$ cat config.mk
export PLATFORM = ihp-sg13g2
export DESIGN_NAME = spi_flash_ctrl
export DESIGN_NICKNAME = d
export VERILOG_FILES = /design/src/rtl/spi_flash_ctrl_pkg.sv /design/src/rtl/spi_flash_debounce.sv /design/src/rtl/spi_flash_ctrl.sv
export SDC_FILE = /design/constraint.sdc
export NUM_CORES = 1
export LEC_CHECK = 0
export ABC_AREA = 0
export ABC_CLOCK_PERIOD_IN_PS = 1930
export BUFFER_PORTS_ARGS = -buffer_cell sg13g2_buf_2
export CORE_ASPECT_RATIO = 1.25
export CORE_MARGIN = 20
export CORE_UTILIZATION = 50
export CTS_CLUSTER_SIZE = 7
export DETAILED_ROUTE_END_ITERATION = 10
export GPL_TIMING_DRIVEN = 0
export HOLD_SLACK_MARGIN = 0.08
export PLACE_DENSITY = 0.68
export SLEW_MARGIN = 20
export SYNTH_ARGS = -nofsm -noshare
export SYNTH_HDL_FRONTEND = slang
export SYNTH_SLANG_ARGS = --single-unit
export TNS_END_PERCENT = 30
$ cat constraint.sdc
create_clock -name i_clk -period 1.93 [get_ports i_clk]
set_input_delay 0.193 -clock i_clk [delete_from_list [all_inputs] [get_ports i_clk]]
set_output_delay 0.193 -clock i_clk [all_outputs]
set_load 0.005 [all_outputs]
$ cat src/rtl/spi_flash_ctrl_pkg.sv
// Shared constants for the push-button SPI flash reader: opcodes and FSM state encodings.
package spi_flash_ctrl_pkg;

    localparam logic [7:0] OPC_WAKE = 8'hAB;
    localparam logic [7:0] OPC_READ = 8'h03;

    typedef logic [2:0] state_t;

    localparam state_t ST_IDLE = 3'd0;
    localparam state_t ST_WAKE = 3'd1;
    localparam state_t ST_GAP  = 3'd2;
    localparam state_t ST_CMD  = 3'd3;
    localparam state_t ST_DATA = 3'd4;
    localparam state_t ST_DONE = 3'd5;

endpackage

$ cat src/rtl/spi_flash_debounce.sv
// Button conditioner: 2-FF synchroniser, stability counter and a one-cycle pulse on each accepted press.
module spi_flash_debounce #(
    parameter int DEBOUNCE_CYCLES = 16
) (
    input  logic i_clk,
    input  logic i_rst,
    input  logic i_btn_n,
    output logic o_press
);

    localparam logic [6:0] CNT_LAST = 7'(DEBOUNCE_CYCLES - 1);

    logic       sync_q1;
    logic       sync_q2;
    logic       level;
    logic [6:0] cnt;

    // The counter only runs while the synchronised input disagrees with the accepted level,
    // so any glitch shorter than DEBOUNCE_CYCLES samples restarts it from zero.
    always_ff @(posedge i_clk or posedge i_rst) begin
        if (i_rst) begin
            sync_q1 <= 1'b1;
            sync_q2 <= 1'b1;
            level   <= 1'b1;
            cnt     <= '0;
            o_press <= 1'b0;
        end else begin
            sync_q1 <= i_btn_n;
            sync_q2 <= sync_q1;
            o_press <= 1'b0;
            if (sync_q2 == level) begin
                cnt <= '0;
            end else if (cnt == CNT_LAST) begin
                level   <= sync_q2;
                cnt     <= '0;
                o_press <= ~sync_q2;
            end else begin
                cnt <= cnt + 7'd1;
            end
        end
    end

endmodule

$ cat src/rtl/spi_flash_ctrl.sv
// Push-button SPI NOR reader: wakes the flash (0xAB), then streams READ_LEN bytes from READ_ADDR (0x03).
module spi_flash_ctrl
    import spi_flash_ctrl_pkg::*;
#(
    parameter int          DEBOUNCE_CYCLES = 16,
    parameter int          SCK_DIV         = 1,
    parameter logic [23:0] READ_ADDR       = 24'h000000,
    parameter int          READ_LEN        = 4,
    parameter int          CS_GAP_CYCLES   = 8
) (
    input  logic       i_clk,
    input  logic       i_rst,
    input  logic       i_btn,
    output logic       o_spi_cs_n,
    output logic       o_spi_clk,
    output logic       o_spi_mosi,
    input  logic       i_spi_miso,
    output logic [7:0] o_data,
    output logic       o_data_valid,
    output logic       o_busy,
    output state_t     o_dbg_state
);

    localparam int                 DIV_W     = $clog2(SCK_DIV) + 1;
    localparam logic [DIV_W-1:0]   DIV_LAST  = DIV_W'(SCK_DIV - 1);
    localparam int                 GAP_W     = $clog2(CS_GAP_CYCLES) + 1;
    localparam logic [GAP_W-1:0]   GAP_LAST  = GAP_W'(CS_GAP_CYCLES - 1);
    localparam logic [8:0]         LAST_BYTE = 9'(READ_LEN - 1);

    state_t             state;
    logic               press;
    logic               lead;
    logic [31:0]        tx;
    logic [6:0]         rx;
    logic [5:0]         bit_cnt;
    logic [8:0]         byte_cnt;
    logic [DIV_W-1:0]   div_cnt;
    logic [GAP_W-1:0]   gap_cnt;
    logic               half_done;
    logic [7:0]         rx_next;

    spi_flash_debounce #(
        .DEBOUNCE_CYCLES(DEBOUNCE_CYCLES)
    ) u_debounce (
        .i_clk  (i_clk),
        .i_rst  (i_rst),
        .i_btn_n(i_btn),
        .o_press(press)
    );

    assign half_done   = (div_cnt == DIV_LAST);
    assign rx_next     = {rx, i_spi_miso};
    assign o_dbg_state = state;

    // o_data_valid is a one-cycle strobe with no back-pressure: the consumer must take o_data
    // on the cycle the strobe is high, the next byte overwrites it regardless.
    always_ff @(posedge i_clk or posedge i_rst) begin
        if (i_rst) begin
            state        <= ST_IDLE;
            o_spi_cs_n   <= 1'b1;
            o_spi_clk    <= 1'b0;
            o_spi_mosi   <= 1'b0;
            o_data       <= 8'h00;
            o_data_valid <= 1'b0;
            o_busy       <= 1'b0;
            lead         <= 1'b0;
            tx           <= '0;
            rx           <= '0;
            bit_cnt      <= '0;
            byte_cnt     <= '0;
            div_cnt      <= '0;
            gap_cnt      <= '0;
        end else begin
            o_data_valid <= 1'b0;
            case (state)
                ST_IDLE: begin
                    o_spi_cs_n <= 1'b1;
                    o_spi_clk  <= 1'b0;
                    o_spi_mosi <= 1'b0;
                    if (press) begin
                        state      <= ST_WAKE;
                        o_busy     <= 1'b1;
                        o_spi_cs_n <= 1'b0;
                        lead       <= 1'b1;
                        tx         <= {OPC_WAKE, 24'h000000};
                        bit_cnt    <= '0;
                        div_cnt    <= '0;
                    end
                end

                ST_GAP: begin
                    if (gap_cnt == GAP_LAST) begin
                        state      <= ST_CMD;
                        o_spi_cs_n <= 1'b0;
                        lead       <= 1'b1;
                        tx         <= {OPC_READ, READ_ADDR};
                        bit_cnt    <= '0;
                        div_cnt    <= '0;
                    end else begin
                        gap_cnt <= gap_cnt + GAP_W'(1);
                    end
                end

                // Lead cycle: CS_n already low, first bit goes onto MOSI for the coming low half.
                ST_WAKE, ST_CMD, ST_DATA: begin
                    if (lead) begin
                        lead       <= 1'b0;
                        o_spi_mosi <= tx[31];
                        tx         <= {tx[30:0], 1'b0};
                    end else if (!half_done) begin
                        div_cnt <= div_cnt + DIV_W'(1);
                    end else if (!o_spi_clk) begin
                        div_cnt   <= '0;
                        o_spi_clk <= 1'b1;
                    end else begin
                        // End of the high half: sample MISO, drop SCK, present the next MOSI bit.
                        div_cnt    <= '0;
                        o_spi_clk  <= 1'b0;
                        rx         <= rx_next[6:0];
                        bit_cnt    <= bit_cnt + 6'd1;
                        o_spi_mosi <= tx[31];
                        tx         <= {tx[30:0], 1'b0};
                        case (state)
                            ST_WAKE: begin
                                if (bit_cnt == 6'd7) begin
                                    state      <= ST_GAP;
                                    o_spi_cs_n <= 1'b1;
                                    o_spi_mosi <= 1'b0;
                                    gap_cnt    <= '0;
                                end
                            end
                            ST_CMD: begin
                                if (bit_cnt == 6'd31) begin
                                    state      <= ST_DATA;
                                    o_spi_mosi <= 1'b0;
                                    bit_cnt    <= '0;
                                    byte_cnt   <= '0;
                                end
                            end
                            default: begin
                                o_spi_mosi <= 1'b0;
                                if (bit_cnt == 6'd7) begin
                                    bit_cnt      <= '0;
                                    o_data       <= rx_next;
                                    o_data_valid <= 1'b1;
                                    if (byte_cnt == LAST_BYTE) begin
                                        state      <= ST_DONE;
                                        o_spi_cs_n <= 1'b1;
                                    end else begin
                                        byte_cnt <= byte_cnt + 9'd1;
                                    end
                                end
                            end
                        endcase
                    end
                end

                ST_DONE: begin
                    o_spi_cs_n <= 1'b1;
                    o_spi_clk  <= 1'b0;
                    o_busy     <= 1'b0;
                    state      <= ST_IDLE;
                end

                default: begin
                    state      <= ST_IDLE;
                    o_spi_cs_n <= 1'b1;
                    o_spi_clk  <= 1'b0;
                    o_spi_mosi <= 1'b0;
                    o_busy     <= 1'b0;
                end
            endcase
        end
    end

endmodule

# Word level (Yosys, flattened, before mapping)
# Cells that the tools add are included.
word_totals:
  in_bits: 4
  ff_bits: 87
  out_inout_bits: 16
  wordCells: 160
classes:
  add_sub_neg: 5
  n_eq_ne: 29
  muxes: 76
  n_reduce_logical: 22
  bitwise_logic: 9
ops:
  columns: ["cell", "count"]
  rows:
  - ["32-bit two-way mux", 5]
  - ["32-bit case mux with 3 select lines", 1]
  - ["6-bit two-way mux", 7]
  - ["1-bit two-way mux", 29]
  - ["3-bit two-way mux", 9]
  - ["9-bit two-way mux", 3]
  - ["4-bit two-way mux", 6]
  - ["2-bit inequality test, second input constant", 9]
  - ["3-bit inequality test, second input constant", 6]
  - ["6-bit case mux with 3 select lines", 1]
  - ["9-bit case mux with 2 select lines", 1]
  - ["7-bit two-way mux", 2]
  - ["7-bit AND reduction", 2]
  - ["6-bit case mux with 2 select lines", 1]
  - ["6-bit AND reduction", 2]
  - ["1-bit case mux with 2 select lines", 5]
  - ["9-bit by 1-bit adder with 9-bit output, second input constant", 1]
  - ["9-bit by 2-bit == test with 1-bit output, second input constant", 1]
  - ["1-bit inverter", 9]
  - ["1-bit case mux with 3 select lines", 3]
  - ["3-bit case mux with 3 select lines", 1]
  - ["3-bit AND reduction", 3]
  - ["9-bit AND reduction", 1]
  - ["4-bit case mux with 2 select lines", 1]
  - ["25 further kinds", 32]

# Logic depth before layout (Yosys ltp)
# Gate-level depths: netlist (run 1).
depth:
  depth_word: 8
  ltp_mapped: 7
  ltp_nobuf: 5

# By module
# Synthesis (run 1) repeated with hierarchy kept, for this count alone.
hier_totals:
  hier_cells: 322
  area_unflattened_um2: 5847.7
modules_own_cells:
  columns: ["module", "seq_area_each_um2", "cells_each", "area_per_inst_um2", "instances"]
  rows:
  - ["spi_flash_ctrl", 2498.4, 281, 5007.6, 1]
  - ["spi_flash_debounce", 538.9, 41, 840.1, 1]

# Worst setup path before layout (run 1)
# Ideal clock, no wire load.
synth_path:
  kind: "reg2reg"
  startpoint: "reg o_spi_clk"
  endpoint: "reg byte_cnt[7]"
  setup_ns: 0.122
  slack_ns: 0.709
  t_arrival_ns: 1.099
  path_buffers: 2
  required_time_ns: 1.808
  synth_period_minus_slack_ns: 1.221
  path_stages_with_launch: 8
  path_cell_list: "dfrbpq_1 > nor2b_2 > and4_1 > buf_2 > nand3_1 > buf_2 > nor2_1 > mux2_1"
synth_between:
  elab_chain_cells: 1
synth_lines:
  columns: ["item", "line_no", "source"]
  rows:
  - ["start, declared", "spi_flash_ctrl.sv:15", "output logic o_spi_clk,"]
  - ["start signal, assigned", "spi_flash_ctrl.sv:61", "o_spi_clk <= 1'b0;"]
  - ["start signal, assigned", "spi_flash_ctrl.sv:78", "o_spi_clk <= 1'b0;"]
  - ["start signal, assigned", "spi_flash_ctrl.sv:114", "o_spi_clk <= 1'b1;"]
  - ["8-bit AND reduction (no line)", null, null]
  - ["end signal, assigned", "spi_flash_ctrl.sv:150", "byte_cnt <= byte_cnt + 9'd1;"]
  - ["end, declared", "spi_flash_ctrl.sv:36", "logic [8:0] byte_cnt;"]
# No other way between the ends.
# A chain may end at the register's enable or synchronous reset.

# Worst setup path after layout (run 1)
layout_path:
  startpoint: "reg state[2], in the netlist o_dbg_state[2]"
  endpoint: "reg byte_cnt[8]"
layout_between:
  elab_chain_cells: 3
  word_cells_on_any_way: 10
  classes_between: "5 x eq/ne; 1 x mux; 1 x bitwise; 3 x reduce/logical"
layout_lines:
  columns: ["item", "line_no", "source"]
  rows:
  - ["start, declared", "spi_flash_ctrl.sv:30", "state_t state;"]
  - ["start signal, assigned", "spi_flash_ctrl.sv:59", "state <= ST_IDLE;"]
  - ["start signal, assigned", "spi_flash_ctrl.sv:81", "state <= ST_WAKE;"]
  - ["start signal, assigned", "spi_flash_ctrl.sv:93", "state <= ST_CMD;"]
  - ["3-bit by 2-bit == test with 1-bit output (tied with other cells)", "spi_flash_ctrl.sv:75, spi_flash_ctrl.sv:123", null]
  - ["2-bit by 1-bit inequality test with 1-bit output (no line) (tied with other cells)", null, null]
  - ["8-bit AND reduction (no line)", null, null]
# Several ways; a longest one is shown, not always the timed one.

==> results of run 1 <==
## worst max-delay path: stages (launching register included)
cell	delay, ns
dfrbpq_1	0.20
buf_8	0.08
buf_1	0.15
nand2b_2	0.16
nor2_2	0.08
buf_1	0.18
nand4_1	0.24
buf_4	0.14
buf_1	0.19
nor4_2	0.15
a21o_1	0.09
## flip-flops by register name, summed over array words and instances (netlist names)
signal / count
o_spi_mosi: 1
o_spi_clk: 1
u_debounce.o_press: 1
u_debounce.sync_q2: 1
u_debounce.level: 1
byte_cnt: 9
o_busy: 1
rx: 7
gap_cnt: 4
o_dbg_state: 3
o_data_valid: 1
u_debounce.cnt: 7
tx: 8
bit_cnt: 6
o_spi_cs_n: 1
u_debounce.sync_q1: 1
lead: 1
o_data: 8
## final timing paths
kind	start	to	slack, ns
worst min register to register	u_debounce.sync_q1	u_debounce.sync_q2	0.19
worst max-delay path	o_dbg_state[2]	byte_cnt[8]	0.15
max in group asynchronous	i_rst	rx[3]	0.96
worst max register to register	o_dbg_state[2]	byte_cnt[8]	0.15
min in group asynchronous	i_rst	byte_cnt[4]	0.39
worst min-delay path	u_debounce.sync_q1	u_debounce.sync_q2	0.19
## final cells by class
type / instances / area [um^2]
plain buffers: 12 / 123.4
clock buffers: 17 / 391.9
clock inverters: 2 / 10.89
fillers: 549 / 4333
inverters: 21 / 114.3
multi-input cells: 227 / 2417
flip-flops and latches: 62 / 3037
repair buffers: 41 / 350.2
## report_power, final
group / switching, mW / total [mW] / internal [mW]
logic: 0.0226 / 0.0348 / 0.0122
registers: 0.00414 / 1.75 / 1.74
clock network: 0.350 / 0.976 / 0.626
## cells in the final DEF (no fill, tap or decap), drive strengths merged
| cell | synthesis | routed |
|---|---|---|
| buf | 12 | 68 |
| dfrbpq | 62 | 62 |
| nor2 | 33 | 33 |
| o21ai | 27 | 27 |
| nand2 | 26 | 26 |
| inv | 21 | 23 |
| mux2 | 23 | 23 |
| a21oi | 21 | 21 |
| nand3 | 12 | 12 |
| nand2b | 10 | 10 |
| a21o | 8 | 8 |
| nor4 | 8 | 8 |
| nor3 | 8 | 8 |
| nand4 | 7 | 7 |
| a22oi | 6 | 6 |
| nor2b | 6 | 6 |
| a221oi | 5 | 5 |
| or3 | 5 | 5 |
| and2 | 4 | 4 |
| or2 | 4 | 4 |
| xnor2 | 4 | 4 |
| and4 | 3 | 3 |
| nand3b | 3 | 3 |
| xor2 | 3 | 3 |
| dlygate4sd3 | 0 | 2 |
| and3 | 1 | 1 |
## what timing repair did
| item | in CTS | in global routing |
|---|---|---|
| resized for setup | 0 | 0 |
| hold buffers | 2 | 0 |
| endpoints found under the hold margin | 2 | 0 |
## cell families after synthesis
group / synth area share [%]
AND/OR/NAND/NOR: 21.23
buffers and inverters: 4.176
flip-flops: 53.37
XOR/XNOR: 1.785
multiplexers: 7.587
AO/OA/AOI/OAI: 11.85
## metrics by stage
step | power, mW | std cells | hold slack [ns]
global route | 2.831 | 382 | 0.1996
floorplan | 1.782 | 322 | 0.1836
global placement | 1.793 | 341 | 0.1850
CTS | 2.775 | 382 | 0.1946
detailed placement | 1.795 | 361 | 0.1863
finish | 2.756 | 382 | 0.1932
## routing by layer
layer | GRT usage, % | routed length [um] | vias up
Metal4 | 0.3600 | 465 | 0
Metal3 | 9.657 | 3995 | 75
Metal5 | 0 | 0 | -
Metal1 | - | - | 1304
Metal2 | 17.89 | 5389 | 1161
==> impl_metrics.tcl, run 1 <==
set metrics [dict create \
    vias 2540 \
    cts_setup_buffers 0 \
    antenna_found_initial 0 \
    placed_cell_area_mm2 0.006009 \
    cts_root_buf "buf_4" \
    maxCapViolations 0 \
    slew_violations 0 \
    max-slew-margin-rel_pct 83.51 \
    r2r_cells 10 \
    worst_slew_pin_slew_ns 0.4134 \
    die_area_mm2 0.02157 \
    rows 30 \
    grt_max_degree 17 \
    io_buffers 19 \
    period_needed_ns 1.782 \
    dieWidth_um 135.4 \
    area_growth_pct 13.23 \
    drv_fanout 1 \
    hpwl_mm 7.252 \
    routed_via_density 6.649 \
    htreeDepth 4 \
    drt_pass1_iterations 4 \
    synth_area_per_cell_um2 17.68 \
    grt_setup_unrepaired "false" \
    synth.most_common_cell "dfrbpq_1" \
    fmax_mhz 561.2 \
    path_clk_slew_ns 0.03 \
    first_global_vias 2586 \
    hold_violations 0 \
    drive_gt1_share_pct 16.49 \
    min_period_over_period_pct 92.33 \
    start_util_pct 52.81 \
    ys_warn_count 1 \
    pre_cts_ws_ns 0.1800 \
    antenna_cells 0 \
    routedWlPerCell_um 25.78 \
    crit_required_ns 2.14 \
    gr-total-overflow 0 \
    fin_nets 386 \
    syn-num-nets 326 \
    synth.top_cell.area_share_pct 53.37 \
    numCtsBuffers 17 \
    wl_mm 9.849 \
    fin_util_pct 59.80 \
    grt_usage_pct 6.757 \
    first_iter_violations 120 \
    ir_drop_mv 4.326 \
    drc 0 \
    violations "max-fanout violations" \
    clockBufferDepth 2 \
    gp_congestion 0.4609 \
    yosys_most_used_dff "dfrbpq_1" \
    worstPathArrival_ns 1.99 \
    setup_tns_ns 0 \
    crit_fanout 8 \
    start_kind "register" \
    postSynthCellCount 322 \
    synth_common_cells "62 x dfrbpq_1, 32 x nor2_1, 27 x o21ai_1" \
    core_area_mm2 0.01078 \
    outcome "finished with violations" \
    end_kind "register" \
    clock_skew_ns 0.002717 \
    dieHeight_um 159.3 \
    leakagePower_nw 310.6 \
    yosysTopAreaCell "dfrbpq_1" \
    grt_pass1_wl_mm 16.41 \
    layout_setup_ws_ns 0.1480 \
    final_area_mm2 0.006445 \
    clkLatencyLatePin_ns 0.33 \
    taps 0 \
    holdPathStages 0 \
    cts.sinks 62 \
    ys_seq_elements 62 \
    synth_area_leaders "dfrbpq_1 53%, mux2_1 4.8%, o21ai_1 4.3%" \
    ys_types 36 \
    path_class "reg -> reg" \
    hold_path.class "reg -> reg" \
    p_per_area_mw_per_mm2 427.6 \
    yosysSeqAreaShare_pct 53.37 \
    ant_nets 0 \
    io-pin-count 20 \
    cts_tree "built" \
    synthesis.area_mm2 0.005692 \
    setup_viol 0 \
]
No activity file was read; power rests on OpenSTA's default activity.
==> inputs of run 2 (changes only) <==
Settings changed: ABC_AREA 0 to 1, CORE_UTILIZATION 50 to 51, PLACE_DENSITY 0.68 to 0.69.
==> run 2 against run 1 <==
Compared with the run above:
- cell area is 5.5% lower
- maximum frequency is 7.3% higher
- clock skew is 0.0039 ns higher
- worst hold slack hardly changed
- the run still ends with max-fanout violations unresolved
- critical path type unchanged
- critical endpoint is now byte_cnt[3]
- clock power is 1% higher
- largest power group unchanged
- core utilization is 1.1 points higher
- count of clock-buffer cells in the layout stayed put
- first-iteration DRC count is 22% lower
- sequential cell count stayed put
- register-to-register slack better by 0.12 ns
- combinational power grew to 26 times the previous value
==> impl_metrics.tcl, run 2 <==
set metrics [dict create \
    outcome "finished with violations" \
    violations "max-fanout violations" \
    clockBufferDepth 2 \
    hpwl_mm 6.284 \
    setup_viol 0 \
    ys_warn_count 1 \
    wl_metal4_um 310 \
    first_iter_violations 94 \
    taps 0 \
    routedWlPerCell_um 21.38 \
    area_growth_pct 13.80 \
    path_cells "inv_2, nor2_2, nand2_2, buf_1, inv_4, buf_1, nand4_1, a21oi_2, buf_1, nand3_1, nand2_1" \
    worst_slew_pin_slew_ns 0.3162 \
    synth_area_per_cell_um2 15.70 \
    routed_via_density 5.842 \
    start_util_pct 53.54 \
    ys_types 25 \
    setup_tns_ns 0 \
    die_area_mm2 0.02034 \
    layout_setup_ws_ns 0.2689 \
    antenna_cells 0 \
    cts_tree "built" \
    grt_pass1_wl_mm 14.28 \
    fmax_mhz 602.0 \
    wl_mm 8.530 \
    numCtsBuffers 17 \
    ir_drop_mv 6.316 \
    rows 29 \
    p_per_area_mw_per_mm2 672.9 \
    gr-total-overflow 0 \
    clkLatencyLatePin_ns 0.34 \
    path_clk_slew_ns 0.03 \
    synth_common_cells "65 x nand2_1, 62 x dfrbpq_1, 43 x inv_1" \
    core_area_mm2 0.009997 \
    crit_fanout 8 \
    gp_congestion 0.4983 \
    worstPathArrival_ns 1.88 \
    yosysSeqAreaShare_pct 56.75 \
    drt_pass1_iterations 4 \
    antenna_found_initial 0 \
    end_kind "register" \
    ant_nets 0 \
    r2r_cells 11 \
    cts_root_buf "buf_4" \
    top_regs "byte_cnt x9, o_data x8, tx x8" \
    crit_required_ns 2.14 \
    leakagePower_nw 276.5 \
    dpl.cell_count 378 \
    pre_cts_ws_ns 0.2653 \
    max-slew-margin-rel_pct 87.39 \
    hold_violations 0 \
    crit_path_max_incr_delay_ns 0.24 \
    instances_no_fill 399 \
    slew_violations 0 \
    drv_fanout 1 \
    grt_max_degree 17 \
    clock_skew_ns 0.006646 \
    grt_usage_pct 6.405 \
    io-pin-count 20 \
    yosysTopAreaCell "dfrbpq_1" \
    wl_metal2_mm 4.757 \
    dieWidth_um 131.6 \
    synth.top_cell.area_share_pct 56.75 \
    crit_top_cell "buf_1" \
    syn-num-nets 345 \
    drc 0 \
    period_needed_ns 1.661 \
    synthesis.area_mm2 0.005352 \
    htreeDepth 4 \
    layout_common_cells "65 x nand2_1, 62 x dfrbpq_1, 45 x inv_1" \
    vias 2331 \
    largest_register "byte_cnt" \
    path_class "reg -> reg" \
    slowest_stage "dfrbpq_1" \
    placed_cell_area_mm2 0.005655 \
    ys_seq_elements 62 \
    drive_gt1_share_pct 14.29 \
    min_period_over_period_pct 86.07 \
    metal3_length_mm 3.461 \
    maxCapViolations 0 \
    holdPathStages 0 \
    layout_commonest_cell "nand2_1" \
    cts.sinks 62 \
    final_area_mm2 0.006091 \
    synth_area_leaders "dfrbpq_1 57%, nand2_1 8.8%, o21ai_1 6.1%" \
    hold_path.class "reg -> reg" \
    grt_setup_unrepaired "false" \
    first_global_vias 2406 \
    start_kind "register" \
    yosys_most_used_dff "dfrbpq_1" \
    io_buffers 19 \
    finalPower_mw 4.098 \
    fin_nets 403 \
    synth.most_common_cell "nand2_1" \
    postSynthCellCount 341 \
    dieHeight_um 154.5 \
    largest_reg_flops 9 \
    ctsResizeCount 0 \
]
-- run 2: logic make-up (layout without fill, tap and decap cells) --
family / Yosys count / count (layout) / synth area share, %
AO/OA/AOI/OAI: 56 / 56 / 9.932
XOR/XNOR: 8 / 8 / 2.169
buffers and inverters: 51 / 109 / 5.932
flip-flops: 62 / 62 / 56.75
multiplexers: 1 / 1 / 0.3390
AND/OR/NAND/NOR: 163 / 163 / 24.88
-- run 2: repair_timing --
action                                 CTS  global route
hold buffers                             2             0
setup buffers                            0             0
endpoints found under the hold margin    3             0
-- run 2: where the power goes --
group / internal [mW] / switching (mW)
clock network: 0.627 / 0.362
registers: 2.09 / 0.110
logic: 0.332 / 0.572
total: 3.05 / 1.05
-- run 2: routing by layer --
layer / part of all wire, % / GRT usage, %
Metal2: 56 / 16.77
Metal3: 41 / 9.437
Metal4: 3.6 / 0.4176
Metal5: 0 / 0
-- run 2: area by class of cell --
cell class	count	area, um^2
clock inverter	2	10.89
buffer	4	47.17
inverter	47	270.3
fill	527	3906
multi-input combinational	228	1998
timing repair buffer	39	335.7
clock buffer	17	391.9
sequential	62	3037
-- run 2: metrics by stage --
step	hold WS [ns]	utilization (%)
floorplan	0.1836	-
detailed placement	0.1863	56.57
CTS	0.1958	60.93
global placement	0.1860	55.26
finish	0.1929	60.93
global route	0.1955	60.93
-- run 2: critical path, delay by kind of cell, from the launching register on --
kind	cells	cell delay (ns)
AO/OA/AOI/OAI	1	0.14
AND/OR/NAND/NOR	5	0.50
flip-flops	1	0.24
buffers and inverters	5	0.66
-- run 2: worst paths after layout --
kind	start	end	slack, ns
worst min-delay path	u_debounce.sync_q1	u_debounce.sync_q2	0.19
worst max register to register	o_dbg_state[0]	byte_cnt[3]	0.27
min in group asynchronous	i_rst	u_debounce.sync_q2	0.25
worst min register to register	u_debounce.sync_q1	u_debounce.sync_q2	0.19
worst max-delay path	o_dbg_state[0]	byte_cnt[3]	0.27
max in group asynchronous	i_rst	u_debounce.cnt[4]	1.13
